`src/rtl/ram_64x8.sv`:
```
// rtl/ram_64x8.sv - 64x8 single-port RAM with registered read and reset-loaded image
// Reset reloads every word with a*4 and clears dout; reads are read-first, one-cycle latency.
module ram_64x8 #(
  parameter int DATA_W = 8,
  parameter int ADDR_W = 6,
  parameter int DEPTH  = 64
) (
  input  logic              clk,
  input  logic              rst_n,
  input  logic              wr,
  input  logic [ADDR_W-1:0] address,
  input  logic [DATA_W-1:0] din,
  output logic [DATA_W-1:0] dout
);

  logic [DATA_W-1:0] mem [DEPTH];

  // Storage is held as registers so the whole image can be restored by reset.
  always_ff @(posedge clk or negedge rst_n) begin
    if (!rst_n) begin
      dout <= '0;
      for (int a = 0; a < DEPTH; a++) begin
        mem[a] <= DATA_W'(a * 4);
      end
    end else begin
      if (wr) begin
        mem[address] <= din;
      end
      dout <= mem[address];
    end
  end

endmodule

```
`config.mk`:
```
export PLATFORM = ihp-sg13g2
export DESIGN_NAME = ram_64x8
export DESIGN_NICKNAME = d
export VERILOG_FILES = /design/src/rtl/ram_64x8.sv
export SDC_FILE = /design/constraint.sdc
export NUM_CORES = 1
export LEC_CHECK = 0
export ABC_CLOCK_PERIOD_IN_PS = 1900
export BUFFER_PORTS_ARGS = -buffer_cell sg13g2_buf_2
export CORE_MARGIN = 25
export CORE_UTILIZATION = 55
export CTS_CLUSTER_DIAMETER = 50
export CTS_CLUSTER_SIZE = 5
export DETAILED_ROUTE_END_ITERATION = 8
export GPL_ROUTABILITY_DRIVEN = 0
export PLACE_DENSITY = 0.71
export SKIP_LAST_GASP = 1
export SYNTH_ARGS = -nofsm -noshare
export SYNTH_HDL_FRONTEND = slang
export SYNTH_SLANG_ARGS = --single-unit
export TNS_END_PERCENT = 20
```
`constraint.sdc`:
```
create_clock -name clk -period 1.9 [get_ports clk]
set_clock_uncertainty 0.2 [all_clocks]
set_input_delay 0.19 -clock clk [delete_from_list [all_inputs] [get_ports clk]]
set_output_delay 0.19 -clock clk [all_outputs]
set_load 0.02 [all_outputs]
```
==> reports/results.ini, run 1 <==
[global_route]
antenna_found_initial=0
grt_pass1_wl_um=153000
grt_max_degree=17
grtUsageTotal_pct=11.52
grt_pass1_vias=19517
grt-ovfl-total=0

[placement]
port_buffers=24
placed_cell_area_sq_um=47830
dp_hpwl_um=76660

[finish]
diodes=0
drive_gt1_share_pct=15.09
nets=2652
area_growth_pct=17.37
multiInputGateArea_sq_um=16710
regArea_sq_um=25470
fillers=3667
fin_area_sq_um=53990

[setup_path]
cp.required_ns=1.91
worstPathArrival_ns=1.83
slowest_delay_ns=0.25
cp-end-kind=register
path_cells=buf_2 > buf_8 > buf_8 > buf_4 > buf_2 > buf_1 > nor2b_1 > a21oi_1 > o21ai_1 > a221oi_1 > o21ai_1 > or4_1
worstSetupPathType=input port to register
critPathMaxFanout=8
worst_r2r_path_depth=6
path_buf_inv=6
crit_cells=12
start_kind=input port
cpLargestDelayFamily=buffers and inverters
cpMaxStageDelayCell=a221oi_1

[floorplanning]
fp.coreArea_sq_um=82870
dieArea_sq_um=115100
fp.dieW_um=339.2
num_io_pins=25
die_h_um=339.2
num_rows=76
start_util_pct=55.51
num_tap_cells=0

[pwr]
switchingPower_uw=5920
swShare_pct=17.35
clkPwrFrac_pct=41.0
power.density_nw_per_um2=631.9
power_frac_comb_pct=7.7
leakagePower_uw=2.283
p_seq_share_pct=51.3
p_int_uw=28190
ir_worst_vdd_uv=8892

[run_status]
violations=max-fanout violations
outcome=finished, violations left

[detailed_routing]
wl_metal2_um=50800
drt-initial-drc-count=1253
dr_wl_metal3_um=46630
first_pass_iters=5
drt-total-wl_um=102800
vias=18924
drc_errors=0
routedWlPerCell_um=38.77
viasPerCell=7.138
ant_nets=0
route.metal4.wl_um=4995

[timing]
slew_violations=0
fin_crit_sh_pct=95.68
setup_violations=0
drv_fanout=1
tns_ns=0
rsz0062_at_grt=no
worstMarginPinSlew_ns=0.3240
min_period_ns=1.818
maxSlewHeadroom_pct=87.08
hold_violations=0
fmax_ghz=0.5501

[synth]
synth_comb_area_leader=multiplexers
yosysSeqAreaShare_pct=55.38
synth.distinct_cells=35
yosys_warnings=1
syn_area_sq_um=46000
synth-seq-cells=520
synth_compound_area_share_pct=10.58
synth_flop_cell=dfrbpq_1
syn_inst=2209
yosys-top-cells-area=dfrbpq_1 (55%), mux2_1 (14%), o21ai_1 (3.7%), a21oi_1 (3.3%), buf_4 (2.9%)
syn_avg_cell_area_sq_um=20.83
synth-simple-area-share_pct=8.946
yosys.area_share.xor_xnor_pct=0
synthesis.nets=2226
synth_most_common_cell=dfrbpq_1
synth.largest_area_cell=dfrbpq_1
netlist_top_cells_count=dfrbpq_1 (520), mux2_1 (352), o21ai_1 (189), a21oi_1 (169), nor2_1 (161)
synth_mux_area_share_pct=16.78
netlist.area_leader.share_pct=55.38

[worst_hold_path]
hold_depth=2
hold_path_class=register to register

[clocking]
clockBufferDepth=3
cts_setup_buffers=0
cts_inserted_buffers=126
worstSkewPairLatency_ns=0.35
cts_tree=done
cts_sinks=520
ctsRootBufferMaster=buf_16
htree_levels=4
path_clk_slew_ns=0.02

[run]
maxCapViolCount=0

## sequential cells by signal, summed over array words and instances (netlist names)
register	count
mem	512
dout	8
## stage by stage
step                power (uW)  cells  setup WS [ns]  hold WS [ns]  util, %
floorplan                19130   2209         0.4762       0.06034        -
CTS                      34070   2651        0.07269       0.06384    65.15
global route             34880   2651        0.04566       0.09053    65.15
global placement         20010   2497        -0.1250       0.06940    57.71
finish                   34120   2651        0.08216       0.08012    65.15
detailed placement       20120   2498        -0.3028       0.07493    57.72
## final cells by class
class / instances / area share, %
clock inverters: 11 / 0.1176
clock buffers: 133 / 11.01
multi-input cells: 1371 / 30.94
repair buffers: 531 / 9.880
flip-flops and latches: 520 / 47.18
inverters: 85 / 0.8704
## cell families after synthesis
group	Yosys count
AO/OA/AOI/OAI	492
buffers and inverters	318
flip-flops	520
multiplexers	387
AND/OR/NAND/NOR	492
## layout by cell type (no fill, tap or decap), drive strengths merged, types with 12 or more instances in the layout
cell    synthesis  routed
nand2         157     157
nand2b         30      30
nor2          199     199
a22oi          87      87
a21oi         169     169
mux2          352     352
nand3          20      20
mux4           35      35
o21ai         189     189
buf           233     655
a221oi         43      43
nor2b          38      38
and2           12      12
dfrbpq        520     520
inv            85      96
## worst reg2reg max path, stage by stage, from the launching register on
cell	delay, ns
dfrbpq_1	0.18
mux2_1	0.13
a221oi_1	0.16
a21oi_1	0.07
o21ai_1	0.18
and4_1	0.25
nand4_1	0.13
## metal layers
layer   track usage, %  vias up  share of wire, %
Metal1               -     9054                 -
Metal2           27.40     9201                49
Metal3           18.86      651                45
Metal4          0.5316       18               4.9
Metal5          0.1205        -              0.35
## final timing paths
path / start / endpoint / slack, ns
setup / recovery: address[0] / dout[7]$_DFF_PN0_ / 0.08
hold / removal: mem[37]$_DFFE_PN1P_ / mem[37]$_DFFE_PN1P_ / 0.08
setup reg to reg: mem[472]$_DFFE_PN0P_ / dout[0]$_DFF_PN0_ / 0.45
hold reg to reg: mem[37]$_DFFE_PN1P_ / mem[37]$_DFFE_PN1P_ / 0.08
max in group asynchronous: rst_n / mem[241]$_DFFE_PN0P_ / 0.50
min in group asynchronous: rst_n / mem[313]$_DFFE_PN0P_ / 0.41
## power by group through the flow
| stage | Sequential, uW | Clock [uW] | Combinational, uW |
|---|---|---|---|
| 6_report | 17500 | 14000 | 2620 |
| 5_1_grt | 17600 | 14400 | 2850 |
| 4_1_cts | 17500 | 14000 | 2590 |
| 3_5_place_dp | 17600 | 0 | 2540 |
| 3_3_place_gp | 17500 | 0 | 2470 |
| 2_1_floorplan | 17400 | 0 | 1740 |
## timing repair
action,CTS,global route
hold buffers,9,0
setup endpoints to repair,0,1
resized for setup,0,1
hold endpoints to repair,24,0
No activity file was read; power rests on OpenSTA's default activity.
==> run 2: changes to the inputs <==
ABC_CLOCK_PERIOD_IN_PS = 1700   (was 1900)
clock period = 1.7 ns   (was 1.9 ns; I/O delays follow)
==> reports/results.ini, run 2 (same netlist as run 1, synthesis figures left out) <==
[placement]
dp_slack_ns=-0.2740  ; +0.02888 ns
dp_hpwl_um=78930  ; +3.0%
placed_cell_area_sq_um=49330  ; +3.1%
port_buffers=24  ; unchanged

[timing]
min_period_ns=1.701
fin_hold_ws_ns=0.08049  ; +0.0003708 ns
hold_violations=0  ; unchanged
drv_fanout=1  ; unchanged
slew_violations=0  ; unchanged
fmax_ghz=0.5880
worstMarginPinSlew_ns=0.3773  ; +0.05322 ns
maxSlewHeadroom_pct=84.95  ; -2.1 points
fin_crit_sh_pct=100.0
fin_ws_ns=-0.0008172  ; -0.08298 ns
setup_violations=1  ; +1
rsz0062_at_grt=no

[setup_path]
worst_r2r_path_depth=5  ; -1
crit_path_frequent_cell=buf_8
cp.required_ns=1.70  ; -0.21 ns
rrSetupSlack_ns=0.20  ; -0.25 ns
cpLargestDelayFamily=buffers and inverters
path_cells=buf_2 > buf_8 > buf_8 > buf_8 > buf_8 > mux2_1 > a22oi_1 > nand3_1 > a221oi_1 > nand4_1
critPathMaxFanout=8  ; unchanged
path_buf_inv=5  ; -1
worstSetupStartpoint=address[0]
cpMaxStageDelayCell=nand3_1
start_kind=input port
slowest_delay_ns=0.26  ; about the same
crit_cells=10  ; -2
worstPathArrival_ns=1.70  ; -0.13 ns
worstSetupPathType=input port to register
r2r-end=dout[3]$_DFF_PN0_
cp-end-kind=register
timing.rr.start=mem[51]$_DFFE_PN0P_

[worst_hold_path]
hold_depth=2  ; unchanged
holdPathEnd=mem[26]$_DFFE_PN0P_
min_from=mem[26]$_DFFE_PN0P_
hold_path_class=register to register

[global_route]
busiest_layer=Metal2
grt_max_degree=17  ; unchanged
antenna_found_initial=0  ; unchanged
use_metal4_pct=0.7719  ; +0.24 points
grt-ovfl-total=0  ; unchanged
grtUsageTotal_pct=11.98  ; +0.46 points
use_metal3_pct=19.45  ; +0.60 points
grt_pass1_wl_um=158800  ; +3.8%
use_metal2_pct=28.64  ; +1.2 points
grt_pass1_vias=20107  ; +3.0%

[finish]
largest_reg_flops=512  ; unchanged
fillers=3556  ; -3.0%
top_register=mem
reg.largest.list=mem (512), dout (8)
final_core_util_pct=66.90  ; +1.7 points
nets=2717  ; +2.5%
layout_commonest_cell=dfrbpq_1
diodes=0  ; unchanged
layout_common_cells=dfrbpq_1 (520), mux2_1 (352), buf_1 (299), o21ai_1 (189), a21oi_1 (169)
drive_gt1_share_pct=17.87  ; +2.8 points
fin_area_sq_um=55440  ; +2.7%
area_growth_pct=20.51

[floorplanning]
start_util_pct=55.51  ; unchanged
dieArea_sq_um=115100  ; unchanged
num_rows=76  ; unchanged
num_io_pins=25  ; unchanged
fp.dieW_um=339.2  ; unchanged
num_tap_cells=0  ; unchanged
die_h_um=339.2  ; unchanged
fp.coreArea_sq_um=82870  ; unchanged

[clocking]
worstSkewPairLatency_ns=0.35  ; about the same
htree_levels=4  ; unchanged
clockBufferDepth=3  ; unchanged
cts_inserted_buffers=126  ; unchanged
cts_sinks=520  ; unchanged
path_clk_slew_ns=0.02  ; about the same
cts_setup_buffers=0  ; unchanged
ctsRootBufferMaster=buf_16
ctsResizeCount=0  ; unchanged
cts_tree=done

[detailed_routing]
dr_wl_metal3_um=48190  ; +3.3%
ant_nets=0  ; unchanged
wl_metal2_um=51900  ; +2.2%
routedWlPerCell_um=39.22  ; +1.1%
first_pass_iters=5  ; unchanged
viasPerCell=7.201  ; +0.88%
vias=19587  ; +3.5%
drc_errors=0  ; unchanged
route.metal4.wl_um=6526  ; +31%
drt-initial-drc-count=1537  ; +23%
drt-total-wl_um=106700  ; +3.8%

[pwr]
ir_worst_vdd_uv=24070  ; +170%
leakagePower_uw=2.235  ; -2.1%
power.density_nw_per_um2=689.4  ; +9.1%

[run]
maxCapViolCount=0  ; unchanged

[run_status]
outcome=finished, violations left
violations=max-fanout violations, negative setup slack

-- run 2: changes by cell type in the layout (fill, tap and decap cells not counted) --
cell           previous run  this run
buf_4                    39        52
buf_1                   320       299
buf_16                  130       132
buf_8                    58       104
inv_1                    92        97
dlygate4sd3_1             9         8
buf_2                   108       131
inv_2                     3         5
-- run 2: area by class of cell --
cell class | instances | area [sq um] | area share [%]
clock inverters | 18 | 105.2 | 0.1898
clock buffers | 130 | 5875 | 10.60
repair buffers | 596 | 6809 | 12.28
flip-flops and latches | 520 | 25470 | 45.95
multi-input cells | 1371 | 16710 | 30.13
inverters | 85 | 469.9 | 0.8477
-- run 2: per-layer routing --
| layer | vias to the layer above | part of all wire [%] |
|---|---|---|
| Metal2 | 9637 | 49 |
| Metal1 | 9175 | - |
| Metal3 | 767 | 45 |
| Metal4 | 8 | 6.1 |
| Metal5 | - | 0.052 |
-- run 2: worst max-delay path by stage --
stage / endpoint
after global routing: dout[5]$_DFF_PN0_
after detailed placement: dout[3]$_DFF_PN0_
final: dout[3]$_DFF_PN0_
after global placement: dout[3]$_DFF_PN0_
after CTS: dout[5]$_DFF_PN0_
after floorplan: dout[2]$_DFF_PN0_
-- run 2: power breakdown --
| group | switching, uW | internal (uW) | total, uW |
|---|---|---|---|
| logic | 1550 | 1480 | 3030 |
| clock network | 4550 | 11000 | 15600 |
| registers | 655 | 18900 | 19600 |
-- run 2: repair_timing --
action / CTS / global route
endpoints found under the setup margin: 0 / 0
hold buffers: 8 / 0
endpoints found under the hold margin: 50 / 0
-- run 2: worst register-to-register path, stage delays in order (launching register included) --
cell and delay [ns]:
dfrbpq_1 0.19, mux2_1 0.14, a22oi_1 0.13, nand3_1 0.26, a221oi_1 0.26, nand4_1 0.17
-- run 2: metrics by stage --
step,total power [uW],instances,setup TNS (ns)
2_1_floorplan,21380,2209,0
3_3_place_gp,22440,2564,-9.373
3_5_place_dp,22590,2564,-12.03
4_1_cts,38120,2720,0
5_1_grt,39040,2720,0
6_report,38220,2720,-0.0008172
==> run 3: changes to the inputs <==
ABC_AREA = 1   (was default)
==> reports/results.ini, run 3 <==
[run_status]
outcome=finished, violations left
violations=max-fanout violations

[clocking]
cts_sinks=520  ; unchanged
cts_tree=done
path_clk_slew_ns=0.02  ; about the same
cts_inserted_buffers=124  ; -1.6%
clockBufferDepth=3  ; unchanged
cts_setup_buffers=0  ; unchanged
ctsResizeCount=0  ; unchanged
htree_levels=4  ; unchanged
worstSkewPairLatency_ns=0.35  ; about the same
ctsRootBufferMaster=buf_16

[setup_path]
cp.required_ns=1.70  ; about the same
start_kind=input port
cp-end-kind=register
worst_r2r_path_depth=8  ; +3
timing.rr.start=mem[209]$_DFFE_PN0P_
worstSetupPathType=input port to register
r2r-end=dout[1]$_DFF_PN0_
rrSetupSlack_ns=0.43  ; +0.23 ns
critPathMaxFanout=8  ; unchanged
worstPathArrival_ns=1.66  ; -0.04 ns

[placement]
placed_cell_area_sq_um=49500  ; +0.36%
dp_hpwl_um=83230  ; +5.4%
port_buffers=24  ; unchanged
place_inst=3392  ; +32%

[worst_hold_path]
holdPathEnd=mem[312]$_DFFE_PN0P_
hold_path_class=input port to register
hold_depth=6  ; +4
min_from=address[5]

[timing]
hold_violations=0  ; unchanged
setup_violations=0  ; -1
tns_ns=0  ; +0.0008172 ns
fin_crit_sh_pct=97.83  ; -2.2 points
fmax_ghz=0.6013  ; +2.3%
worstMarginPinSlew_ns=0.4085  ; +0.03128 ns
maxSlewHeadroom_pct=83.71  ; -1.2 points
rsz0062_at_grt=yes
min_period_ns=1.663  ; -0.03769 ns
drv_fanout=1  ; unchanged
slew_violations=0  ; unchanged

[synth]
netlist_top_cells_count=nand2_1 (1018), dfrbpq_1 (520), o21ai_1 (384), nor2_1 (290), nand3_1 (192)
yosys-top-cells-area=dfrbpq_1 (53%), nand2_1 (15%), o21ai_1 (7.2%), buf_8 (5.0%), nor2_1 (4.4%)
syn_inst=3100  ; +40%
synth.distinct_cells=23  ; -34%
yosys_warnings=1  ; unchanged
synth-seq-cells=520  ; unchanged
synth_most_common_cell=nand2_1
netlist.area_leader.share_pct=52.67  ; -2.7 points
synthesis.nets=3117  ; +40%
synth.largest_area_cell=dfrbpq_1
syn_avg_cell_area_sq_um=15.60  ; -25%
yosysSeqAreaShare_pct=52.67  ; -2.7 points
synth_flop_cell=dfrbpq_1
syn_area_sq_um=48370  ; +5.1%

[floorplanning]
fp.dieW_um=346.6  ; +2.2%
die_h_um=346.6  ; +2.2%
dieArea_sq_um=120100  ; +4.4%
start_util_pct=55.48  ; about the same
num_io_pins=25  ; unchanged
num_tap_cells=0  ; unchanged
fp.coreArea_sq_um=87180  ; +5.2%
num_rows=78  ; +2.6%

[finish]
fin_area_sq_um=55590  ; +0.27%
nets=3545  ; +30%
final_core_util_pct=63.76  ; -3.1 points
largest_reg_flops=512  ; unchanged
stdcell_count=3542  ; +30%
reg.largest.list=mem (512), dout (8)
layout_commonest_cell=nand2_1
drive_gt1_share_pct=12.00  ; -5.9 points
top_register=mem
layout_common_cells=nand2_1 (1018), dfrbpq_1 (520), o21ai_1 (384), buf_1 (347), nor2_1 (290)
diodes=0  ; unchanged
area_growth_pct=14.92

[global_route]
grt_pass1_wl_um=169200  ; +6.6%
grt-ovfl-total=0  ; unchanged
grtUsageTotal_pct=12.07  ; +0.094 points
grt_pass1_vias=22853  ; +14%
antenna_found_initial=0  ; unchanged
grt_max_degree=17  ; unchanged

[detailed_routing]
dr_wl_metal3_um=50170  ; +4.1%
wl_metal2_um=54960  ; +5.9%
ant_nets=0  ; unchanged
vias=23075  ; +18%
first_pass_iters=6  ; +1
route.metal4.wl_um=7479  ; +15%
drt-initial-drc-count=1518  ; -1.2%
routedWlPerCell_um=31.82  ; -19%
viasPerCell=6.515  ; -9.5%
drt-total-wl_um=112700  ; +5.6%
drc_errors=0  ; unchanged

[pwr]
ir_worst_vdd_uv=53330  ; +120%
power.density_nw_per_um2=679.8  ; -1.4%
leakagePower_uw=2.396  ; +7.2%

[run]
maxCapViolCount=0  ; unchanged

==> run 3: cell types whose count changed after synthesis, moves of 32 or more <==
cell	previous run	this run
nand3_1	20	192
nor2_1	161	290
nand2_1	140	1018
a21oi_1	169	132
buf_8	41	102
mux2_1	352	0
nand2b_1	30	109
mux4_1	35	0
a221oi_1	43	0
a22oi_1	87	0
nor2b_1	34	2
o21ai_1	189	384
==> run 3: metal layers <==
layer	track usage (%)	vias up	part of all wire [%]
Metal1	-	11177	-
Metal2	29.09	10960	49
Metal3	19.39	927	45
Metal4	0.8186	11	6.6
Metal5	0.008448	-	0.082
==> run 3: area by class of cell <==
cell class	instances	area [sq um]
clock buffer	129	5851
sequential	520	25470
multi-input combinational	2194	17690
fill	4283	31590
inverter	92	533.4
timing repair buffer	596	5966
clock inverter	11	67.13
==> run 3: worst max-delay path, stage by stage <==
cell	delay [ns]
dlygate4sd3_1	0.34
buf_2	0.14
inv_2	0.12
nor3_1	0.22
buf_1	0.21
nand2_1	0.19
buf_4	0.15
o21ai_1	0.11
==> run 3: logic make-up (layout without fill, tap and decap cells) <==
kind of cell | count (synthesis) | after routing | share of synthesized area, %
AOI/OAI and AO/OA | 516 | 516 | 9.678
DFF | 520 | 520 | 52.67
and+or+nand+nor | 1678 | 1678 | 26.90
buffers and inverters | 386 | 828 | 10.75
==> run 3: what timing repair did <==
item / CTS / global route
hold endpoints to repair: 32 / 0
hold buffers: 10 / 0
setup endpoints to repair: 0 / 1
==> run 3: how the worst max path moves through the flow <==
stage,startpoint,to,slack (ns),depth (start not counted)
after floorplan,address[0],mem[158]$_DFFE_PN0P_,0.38,12
after global placement,address[2],dout[3]$_DFF_PN0_,-0.10,12
after detailed placement,address[2],dout[3]$_DFF_PN0_,-0.12,12
after CTS,address[3],mem[21]$_DFFE_PN1P_,0.10,7
after global routing,address[3],mem[21]$_DFFE_PN1P_,-0.008,7
final,wr,mem[137]$_DFFE_PN0P_,0.04,8
==> run 3: where the power goes <==
group | switching [uW] | internal (uW)
clock network | 4540 | 11000
registers | 649 | 18900
logic | 1600 | 1070
==> run 3: stage by stage <==
step | hold slack [ns] | worst slack (ns) | power [uW]
2_1_floorplan | 0.06450 | 0.3849 | 21130
3_3_place_gp | 0.07374 | -0.1020 | 22110
3_5_place_dp | 0.07890 | -0.1159 | 22250
4_1_cts | 0.01118 | 0.1023 | 37690
5_1_grt | 0.02319 | -0.007725 | 38640
6_report | 0.05654 | 0.03687 | 37790
